`config.mk`:
```
export PLATFORM = asap7
export DESIGN_NAME = mem_arbiter
export DESIGN_NICKNAME = d
export VERILOG_FILES = /design/src/rtl/mem_arb_pkg.sv /design/src/rtl/mem_arb_pick.sv /design/src/rtl/mem_arbiter.sv
export SDC_FILE = /design/constraint.sdc
export NUM_CORES = 1
export LEC_CHECK = 0
export ABC_CLOCK_PERIOD_IN_PS = 300
export BUFFER_PORTS_ARGS = -buffer_cell BUFx2_ASAP7_75t_R
export CORE_UTILIZATION = 50
export CORNER = TC
export CTS_CLUSTER_DIAMETER = 50
export CTS_CLUSTER_SIZE = 25
export DETAILED_ROUTE_END_ITERATION = 7
export PLACE_DENSITY_LB_ADDON = 0.25
export SETUP_SLACK_MARGIN = 5.0
export SYNTH_ARGS = -nofsm -noshare
export SYNTH_HDL_FRONTEND = slang
export SYNTH_SLANG_ARGS = --single-unit
```
`constraint.sdc`:
```
# times in ps, capacitances in fF
create_clock -name clk -period 300 [get_ports clk]
set_clock_uncertainty 5 [all_clocks]
set_input_delay 60 -clock clk [delete_from_list [all_inputs] [get_ports clk]]
set_output_delay 60 -clock clk [all_outputs]
set_load 2 [all_outputs]
```
`src/rtl/mem_arb_pkg.sv`:
```
// rtl/mem_arb_pkg.sv - shared types and constants for the memory bus arbiter.
package mem_arb_pkg;

  typedef enum logic [1:0] {
    IDLE   = 2'd0,
    TURN   = 2'd1,
    ACCESS = 2'd2,
    ACK    = 2'd3
  } state_t;

  localparam logic OWN_CPU = 1'b0;
  localparam logic OWN_DBG = 1'b1;
  localparam int   LAT_W   = 4;

endpackage

```
`src/rtl/mem_arb_pick.sv`:
```
// rtl/mem_arb_pick.sv - combinational winner selection between CPU and debug requests.
// MEM_ARB_RR_EN selects round-robin on ties; otherwise debug has fixed priority.
module mem_arb_pick
  import mem_arb_pkg::*;
(
  input  logic cpu_req,
  input  logic dbg_req,
  input  logic last_grant,
  output logic win_valid,
  output logic win_owner
);

  assign win_valid = cpu_req | dbg_req;

`ifdef MEM_ARB_RR_EN
  // On a tie the port that lost the previous grant goes next.
  always_comb begin
    win_owner = dbg_req ? OWN_DBG : OWN_CPU;
    if (cpu_req && dbg_req) begin
      win_owner = ~last_grant;
    end
  end
`else
  logic w_unused_last_grant;
  assign w_unused_last_grant = last_grant;
  assign win_owner = dbg_req ? OWN_DBG : OWN_CPU;
`endif

endmodule

```
`src/rtl/mem_arbiter.sv`:
```
// rtl/mem_arbiter.sv - serialises CPU and debug accesses onto the shared memory bus.
// Falling-edge design; MEM_ARB_RR_EN adds a last_grant register for round-robin ties.
module mem_arbiter
  import mem_arb_pkg::*;
#(
  parameter int MEM_LAT = 1
) (
  input  logic        clk,
  input  logic        n_reset,
  input  logic        cpu_req,
  input  logic [15:0] cpu_adr,
  input  logic        cpu_RW,
  input  logic [7:0]  cpu_wdata,
  output logic [7:0]  cpu_rdata,
  output logic        cpu_ack,
  output logic        cpu_stall,
  input  logic        dbg_req,
  input  logic [15:0] dbg_adr,
  input  logic        dbg_RW,
  input  logic [7:0]  dbg_wdata,
  output logic [7:0]  dbg_rdata,
  output logic        dbg_ack,
  output logic        mem_en,
  output logic [15:0] mem_adr,
  output logic        mem_RW,
  output logic [7:0]  mem_wdata,
  input  logic [7:0]  mem_data_in,
  output logic        owner
);

  state_t             r_state;
  state_t             w_next;
  logic               r_owner;
  logic               r_mem_en;
  logic               r_mem_rw;
  logic [15:0]        r_mem_adr;
  logic [7:0]         r_mem_wdata;
  logic [7:0]         r_cpu_rdata;
  logic [7:0]         r_dbg_rdata;
  logic [LAT_W-1:0]   r_lat_cnt;
  logic               w_win_valid;
  logic               w_win_owner;
  logic               w_last_grant;
  logic               w_sel_owner;
  logic               w_enter_access;

  mem_arb_pick u_pick (
    .cpu_req    (cpu_req),
    .dbg_req    (dbg_req),
    .last_grant (w_last_grant),
    .win_valid  (w_win_valid),
    .win_owner  (w_win_owner)
  );

`ifdef MEM_ARB_RR_EN
  logic r_last_grant;
  always_ff @(negedge clk) begin
    if (!n_reset) begin
      r_last_grant <= OWN_CPU;
    end else if (r_state == IDLE && w_win_valid) begin
      r_last_grant <= w_win_owner;
    end
  end
  assign w_last_grant = r_last_grant;
`else
  assign w_last_grant = OWN_CPU;
`endif

  always_ff @(negedge clk) begin
    if (!n_reset) begin
      r_state <= IDLE;
    end else begin
      r_state <= w_next;
    end
  end

  always_comb begin
    w_next = r_state;
    case (r_state)
      IDLE:    if (w_win_valid) w_next = (w_win_owner == r_owner) ? ACCESS : TURN;
      TURN:    w_next = ACCESS;
      ACCESS:  if (r_lat_cnt == '0) w_next = ACK;
      ACK:     w_next = IDLE;
      default: w_next = IDLE;
    endcase
  end

  // After a turnaround the owner register already names the winner.
  assign w_sel_owner    = (r_state == TURN) ? r_owner : w_win_owner;
  assign w_enter_access = (w_next == ACCESS) && (r_state != ACCESS);

  always_ff @(negedge clk) begin
    if (!n_reset) begin
      r_owner     <= OWN_CPU;
      r_mem_en    <= 1'b0;
      r_mem_rw    <= 1'b1;
      r_mem_adr   <= '0;
      r_mem_wdata <= '0;
      r_cpu_rdata <= '0;
      r_dbg_rdata <= '0;
      r_lat_cnt   <= '0;
    end else begin
      if (r_state == IDLE && w_next == TURN) begin
        r_owner <= w_win_owner;
      end
      if (w_enter_access) begin
        r_mem_en    <= 1'b1;
        r_mem_adr   <= (w_sel_owner == OWN_DBG) ? dbg_adr   : cpu_adr;
        r_mem_rw    <= (w_sel_owner == OWN_DBG) ? dbg_RW    : cpu_RW;
        r_mem_wdata <= (w_sel_owner == OWN_DBG) ? dbg_wdata : cpu_wdata;
        r_lat_cnt   <= LAT_W'(MEM_LAT - 1);
      end else if (r_state == ACCESS) begin
        if (r_lat_cnt == '0) begin
          r_mem_en <= 1'b0;
          r_mem_rw <= 1'b1;
          if (r_mem_rw && r_owner == OWN_DBG) r_dbg_rdata <= mem_data_in;
          if (r_mem_rw && r_owner == OWN_CPU) r_cpu_rdata <= mem_data_in;
        end else begin
          r_lat_cnt <= r_lat_cnt - 1'b1;
        end
      end
    end
  end

  assign cpu_ack   = (r_state == ACK) && (r_owner == OWN_CPU);
  assign dbg_ack   = (r_state == ACK) && (r_owner == OWN_DBG);
  assign cpu_stall = cpu_req &&
                     !((r_owner == OWN_CPU) && (r_state == ACCESS || r_state == ACK));
  assign cpu_rdata = r_cpu_rdata;
  assign dbg_rdata = r_dbg_rdata;
  assign mem_en    = r_mem_en;
  assign mem_adr   = r_mem_adr;
  assign mem_RW    = r_mem_rw;
  assign mem_wdata = r_mem_wdata;
  assign owner     = r_owner;

endmodule

```
# After elaboration in Yosys (flattened, before gate mapping)
# Index checks and enable logic that the tools add are counted.
classes:
  add_sub_neg: 1
  eq_ne: 7
  mux: 15
  bitwise_logic: 5
  n_reduce_logical: 19
ops:
  columns: ["op", "count"]
  rows:
  - ["16-bit two-way mux", 1]
  - ["1-bit two-way mux", 9]
  - ["1-bit logical AND", 8]
  - ["8-bit two-way mux", 1]
  - ["2-bit case mux with 4 select lines", 1]
  - ["4-bit AND reduction", 2]
  - ["2-bit == test (second input constant)", 3]
  - ["2-bit two-way mux", 3]
  - ["2-bit by 1-bit == test with 1-bit output (second input constant)", 2]
  - ["4-bit logical NOT", 1]
  - ["1-bit NOT", 4]
  - ["2-bit AND reduction", 2]
  - ["2-bit nonzero test", 2]
  - ["4-bit by 1-bit subtractor with 4-bit output (second input constant)", 1]
  - ["2-bit logical NOT", 1]
  - ["2-bit inequality test (second input constant)", 1]
  - ["2-bit OR reduction", 1]
  - ["1-bit == test", 1]
  - ["1-bit logical NOT", 1]
  - ["1-bit logical OR", 1]
  - ["1-bit bitwise OR", 1]
totals:
  reg_bits: 49
  input_bits: 62
  out_inout_bits: 46
  elab_cells: 56

# Longest topological paths before layout
# Gate-level depths: netlist (run 1).
depth:
  ltp_word: 9
  mapped_depth: 8
  depth_no_buf: 5

# Hierarchy
# Synthesis (run 1) repeated with hierarchy kept, for this count alone.
unflattened:
  hier_cells: 294
  area_unflattened_um2: 35.823
modules_own_cells:
  columns: ["mod", "n_inst", "cells_each", "area_per_inst_um2", "seq_area_each_um2"]
  rows:
  - ["mem_arbiter", 1, 292, 35.575, 14.288]
  - ["mem_arb_pick", 1, 2, 0.248, 0.000]

==> impl_results.md, run 1 <==
- Hold endpoint: mem_en
- Yosys cell types: 27
- Largest net degree at the start of global routing: 21
- Setup WS post-layout: -114 ps
- Critical Path Start Type: flip-flop
- Slew headroom: between 70 and 80%
- Gr ovfl total: 0
- Reg power frac: about a third
- Max Cap Viol: 0
- Post-Syn Instances: 292
- Initial drt markers: 67
- Simple-Gate Fraction of Synth Area: a little under a quarter
- Largest family of logic cells by synthesized area: compound AO/OA/AOI/OAI gates
- CTS Hold Buffers Added: 0
- I/O pin count: around 110
- Layout cell share with drive strength beyond 1: roughly three fifths
- Global-route wire length before repair: 1.40 mm
- CTS Buffer Depth: 2
- Buf/Inv on CP: 2
- Synthesis-to-finish area growth: 56.7%
- M2 WL: 316 um
- Final hold slack: approximately 85 ps
- Port bufs: approximately 110
- Failing checks: negative setup slack
- Outcome: complete, but fails checks
- Syn Area/Cell: 0.123 um^2
- Post-Route Setup TNS: -5059 ps
- Mapped Nets: 354
- Sequential share of the synthesized area: between 30 and 40%
- Chip Height: between 10 and 15 um
- Tot GR Track Use: under 10%
- Clk pwr share: 16.8%
- Post-synthesis compound-gate area fraction: a little under a quarter
- Worst Tran Pin Value: around 64 ps
- ANT nets after route: 0
- Max incr delay on CP: between 70 and 80 ps
- Sw frac: a little under a third
- Adder-cell share of the synthesized area: 0%
- Synthesis warning total: 1
- CP required: 235 ps
- Leak: just under 60 nW
- Dpl hpwl: 617 um
- Reg2reg path depth: 9
- Clock root buffer: BUFx2
- DR vias/cell: 6.07
- Min-delay src: mem_en
- #FFs+latches synth: 49
- Crit. End Element: output port
- Fin. Hold Viols: 0
- Worst r2r src: owner
- Post-Syn Area: roughly 36 um^2
- Crit path DAT: between 300 and 400 ps
- Most frequent cells in the layout: BUFx3, BUFx2, DFFLQNx1, INVx1, OA211x2
- Most common cell after layout, fill and taps aside: BUFx3
- Die Wd: 10.5 um
- CP max FO: 4
- Total CTS buffers: 5
- # nets final: approximately 540
- H-tree Lvls: 2
- Initial core utilization: around half
- Routed vias: 3273
- M4 wire length: between 80 and 90 um
- NetSw: roughly 250 uW
- TritonCTS Sinks: 49
- Clock Pin Slew Worst Setup and Hold Paths: about 38 ps
- # DRC: 0
- Filler Cells Inserted: roughly 350
- Type of the worst setup path: reg2out
- Worst skew pair latency: 57 ps
- Pwr/cell area: 14200 mW/mm^2
- DRT Pass-1 Iters: 4
- Pint: ~550 uW
- Logic pwr share: 50.3%
- Hold crit path type: reg2reg
- Inserted Diodes: 0
- Vias in the first global route: 3137
- Worst path top cell family by delay: flip-flops
- Std cell rows: 31
- RSZ-0062 raised after global routing: yes
- CTS tree: done
- DR WL M3: between 400 and 500 um
- Placement Setup Slack: -104 ps
- Core Box Area: 70.5 um^2
- Post-DR wirelength/cell: 1.65 um
- Die Area: about 110 um^2
- Worst reg2reg setup slack: 5 ps
- Slowest-stage cell, CP: DFFLQNx1
- Final setup vio count: 76
- Max Transition Viols Final: 0
- Routability congestion estimate: about 0.51
- Fraction of synthesized cell area in xor and xnor cells: 0.447%
- Worst Hold Depth: 3
- CP cell instances: OR3x1 > INVx1 > BUFx3
- Worst r2r dst: mem_wdata[6]
- Maximum VDD drop: about 0.0046 V
- Final WL: a little under 900 um
-- layer usage --
| metal | part of all wire [%] | track usage [%] | vias up |
|---|---|---|---|
| M1 | - | - | 1343 |
| M2 | 36 | 20.3 | 1654 |
| M3 | 48 | 19.6 | 216 |
| M4 | 9.4 | 3.34 | 60 |
| M5 | 6.5 | 4.40 | 0 |
| M6 | 0 | 0 | 0 |
| M7 | 0 | 0 | - |
-- registers in the layout, indices dropped and copies added (netlist names) --
| signal | flops |
|---|---|
| cpu_rdata | 8 |
| dbg_rdata | 8 |
| mem_RW | 1 |
| mem_adr | 16 |
| mem_en | 1 |
| mem_wdata | 8 |
| owner | 1 |
| r_lat_cnt | 4 |
| r_state | 2 |
-- cells by family (layout without fill, tap and decap cells) --
| group | after synthesis | count (layout) |
|---|---|---|
| AOI/OAI and AO/OA | 81 | 81 |
| xor gates and xnor gates | 1 | 1 |
| buffers and inverters | 72 | 257 |
| DFF | 49 | 49 |
| and+or+nand+nor | 89 | 89 |
-- power groups by stage --
stage	logic, mW	clock network [mW]	registers, mW
after floorplan	0.195	0	0.273
after global placement	0.298	0	0.271
after detailed placement	0.301	0	0.271
after CTS	0.376	0.135	0.263
after global routing	0.417	0.139	0.265
final	0.401	0.134	0.263
-- synthesized netlist by cell type --
| cell | instances | area share, % |
|---|---|---|
| DFFLQNx1 | 49 | 40 |
| INVx1 | 47 | 5.7 |
| OA211x2 | 41 | 13 |
| NAND2x1 | 40 | 9.8 |
| AND3x1 | 34 | 8.3 |
| AO21x1 | 30 | 7.3 |
| BUFx2 | 9 | 1.8 |
| BUFx3 | 5 | 1.2 |
| BUFx6f | 5 | 2.0 |
| OA21x2 | 4 | 1.1 |
| OR3x1 | 4 | 0.98 |
| AND2x2 | 3 | 0.73 |
| INVx2 | 3 | 0.49 |
| OAI21x1 | 3 | 0.98 |
| AND4x1 | 2 | 0.57 |
| BUFx12f | 2 | 1.5 |
| AND4x2 | 1 | 0.33 |
| AO32x1 | 1 | 0.33 |
| AOI211x1 | 1 | 0.49 |
| AOI21x1 | 1 | 0.33 |
| BUFx4f | 1 | 0.33 |
| NAND2x2 | 1 | 0.41 |
| NAND3x2 | 1 | 0.81 |
| NOR2x1 | 1 | 0.24 |
| OR3x2 | 1 | 0.28 |
| OR4x1 | 1 | 0.28 |
| XNOR2x2 | 1 | 0.45 |
-- area by class of cell --
class,instances,area [um^2],share of cell area (%)
clock buffer,7,1.01,1.79
clock inverter,1,0.117,0.208
inverter,50,2.33,4.15
multi-input combinational,171,18.1,32.2
sequential,49,14.3,25.5
tap,62,1.81,3.22
timing repair buffer,199,18.5,33.0
-- worst max path at each step --
| stage | from | end | slack (ps) | cells past startpoint |
|---|---|---|---|---|
| after global placement | dbg_req | r_lat_cnt[2] | -100 | 7 |
| after detailed placement | dbg_req | r_lat_cnt[2] | -104 | 7 |
| after CTS | owner | dbg_ack | -113 | 3 |
| after floorplan | dbg_req | mem_adr[10] | -77 | 5 |
| after global routing | r_state[1] | dbg_ack | -123 | 3 |
| final | r_state[1] | dbg_ack | -114 | 3 |
-- timing repair --
action | in CTS | in global routing
setup buffers | 15 | 10
endpoints found under the setup margin | 77 | 79
gates resized for setup | 81 | 15
cloned | 5 | 0
pin swaps | 14 | 8
-- worst register-to-register path, stage delays in order (launching register included) --
cell	delay [ps]
DFFLQNx1	70
INVx2	12
BUFx3	20
BUFx3	22
AO21x1	26
OAI21x1	31
BUFx6f	31
BUFx12f	23
NAND2x1	10
OA211x2	34
-- stage by stage --
| step | cell area, um^2 | utilization (%) | power (mW) | cells |
|---|---|---|---|---|
| 4_1_cts | 54.6 | 77.5 | 0.774 | 530 |
| 3_5_place_dp | 49.1 | 69.7 | 0.573 | 502 |
| 6_report | 56.2 | 79.7 | 0.799 | 539 |
| 3_3_place_gp | 49.1 | 69.7 | 0.569 | 502 |
| 2_1_floorplan | 36.0 | - | 0.468 | 292 |
| 5_1_grt | 56.2 | 79.7 | 0.821 | 539 |
No activity file was read; power rests on OpenSTA's default activity.
==> run 2, diff against run 1 <==
--- a/config.mk
+++ b/config.mk
@@ -15,3 +15,2 @@
 export PLACE_DENSITY_LB_ADDON = 0.25
-export SETUP_SLACK_MARGIN = 5.0
 export SYNTH_ARGS = -nofsm -noshare
--- a/constraint.sdc
+++ b/constraint.sdc
@@ -5,2 +5,2 @@
 set_output_delay 60 -clock clk [all_outputs]
-set_load 2 [all_outputs]
+set_load 5 [all_outputs]
==> run 2 against run 1 <==
  * The flow still finishes with violations (negative setup slack)
  * Via count increased by 3.4%
  * Cell count down 0.37%
  * Power rose by 13%
  * Critical endpoint unchanged
  * Largest power group unchanged
  * Highest routed layer unchanged
==> impl_results.md, run 2 (synthesis results as in run 1) <==
- Outcome: complete, but fails checks
- Failing checks: negative setup slack
- M4 usage: approximately 3.1%
- Max reg flops: 16
- Critical Path Start Type: flip-flop
- Global-route wire length before repair: 1.47 mm
- Clock root buffer: BUFx2
- TritonCTS Sinks: between 40 and 50
- Worst skew pair latency: between 50 and 60 ps
- Initial drt markers: between 70 and 80
- Max incr delay on CP: 78 ps
- Tot GR Track Use: 10.2%
- Final WL: 957 um
- Chip Height: ~10 um
- CP required: between 200 and 250 ps
- Routed vias: about 3400
- Most frequent cells in the layout: BUFx3, BUFx2, BUFx6f, DFFLQNx1, INVx2
- Filler Cells Inserted: 310
- DRT Pass-1 Iters: 4
- Most common cell after layout, fill and taps aside: BUFx3
- Die Area: approximately 110 um^2
- Worst Tran Pin Value: roughly 76 ps
- Clock Pin Slew Worst Setup and Hold Paths: 39 ps
- Total CTS buffers: 5
- Post-DR wirelength/cell: 1.78 um
- Slew headroom: about three quarters
- CTS tree: done
- Initial core utilization: just over 50%
- Hold crit path type: reg2reg
- Type of the worst setup path: reg2out
- Dpl hpwl: around 610 um
- Setup WS post-layout: -117 ps
- Post-Route Setup TNS: -4800 ps
- # nets final: 536
- Gr ovfl total: 0
- Vias in the first global route: around 3300
- GR Util M2: between 20% and 30%
- # DRC: 0
- Maximum VDD drop: approximately 0.0050 V
- H-tree Lvls: 2
- CTS Buffer Depth: 2
- Fin. Hold Viols: 0
- Area occupied by multi-input gates: 17.7 um^2
- CP max FO: 4
- Die Wd: about 10 um
- Inserted Diodes: 0
- Max Transition Viols Final: 0
- Crit. End Element: output port
- Leak: 66.0 nW
- Largest net degree at the start of global routing: 27
- Slowest-stage cell, CP: DFFLQNx1
- DR vias/cell: around 6.3
- Port bufs: approximately 110
- Final hold slack: between 80 and 90 ps
- Most used routing layer: M2
- Layout cell share with drive strength beyond 1: between 60% and 70%
- Routability congestion estimate: slightly above 0.5
- M3 Usage GRT: between 20% and 30%
- I/O pin count: 108
- RSZ-0062 raised after global routing: yes
- Std cell rows: 31
- ANT nets after route: 0
- Final setup vio count: 73
- Crit path DAT: approximately 350 ps
- Core Box Area: between 70 and 80 um^2
- CP cell instances: OR3x1 > INVx2 > BUFx6f
- Max Cap Viol: 0
- Pwr/cell area: about 15000 mW/mm^2
- FF+latch area: ~14 um^2
- Synthesis-to-finish area growth: 63.3%
-- run 2: changes by cell type in the layout (fill, tap and decap cells not counted), moves of 2 or more --
cell     before  now
BUFx6f       13   62
BUFx3       119   72
INVx1        46    4
INVx2         3   44
NAND2x1      21   30
NAND2x2      20   11
BUFx12f       7    1
AO21x1       30   28
AO21x2        0    2
BUFx24        1    3
-- run 2: per-layer routing --
| metal | up-vias | part of all wire (%) | wire length [um] |
|---|---|---|---|
| M1 | 1341 | - | - |
| M4 | 62 | 9.5 | 91 |
| M3 | 236 | 49 | 472 |
| M5 | 0 | 5.6 | 54 |
| M2 | 1746 | 35 | 339 |
| M7 | - | 0 | 0 |
| M6 | 0 | 0 | 0 |
-- run 2: path summary, 6_finish.rpt --
path,endpoint,slack (ps),cells past startpoint,from
worst max-delay path,dbg_ack,-117,3,r_state[1]
worst min-delay path,mem_adr[10],87,3,mem_adr[10]
worst max register to register,mem_adr[9],-18,9,r_state[1]
worst min register to register,mem_adr[10],87,3,mem_adr[10]
-- run 2: where the power goes --
part | internal (mW) | total (mW) | switching [mW] | leakage [nW]
Clock | 0.116 | 0.183 | 0.0673 | 2.49
Combinational | 0.249 | 0.453 | 0.204 | 52.5
Sequential | 0.244 | 0.269 | 0.0251 | 11.0
Total | 0.609 | 0.905 | 0.296 | 66.0
-- run 2: repair_timing --
action                     CTS  global route
hold buffers                 0             0
cloned                       6             2
pin swaps                   31            19
gates resized for setup    160            20
setup buffers               17             7
setup endpoints to repair   73            74
-- run 2: stage by stage --
stage / total power [mW] / worst slack, ps / instances / instance area (um^2) / util [%]
detailed placement: 0.617 / -107 / 499 / 49.4 / 70.1
global placement: 0.614 / -103 / 499 / 49.4 / 70.1
CTS: 0.883 / -118 / 529 / 57.1 / 81.0
floorplan: 0.513 / -76.7 / 292 / 36.7 / -
finish: 0.905 / -117 / 537 / 58.6 / 83.0
global route: 0.929 / -126 / 537 / 58.6 / 83.0
-- run 2: final cells by class --
cell class              instances  share of cell area (%)
repair buffers                196                    34.3
flip-flops and latches         49                    24.4
well taps                      62                    3.09
inverters                      50                    5.05
clock buffers                   8                    2.86
multi-input cells             172                    30.3
-- run 2: critical path: cells and delay by family, from the launching register on --
| family | cells | cell delay [ps] |
|---|---|---|
| buffers and inverters | 2 | 28 |
| DFF | 1 | 78 |
| and+or+nand+nor | 1 | 37 |
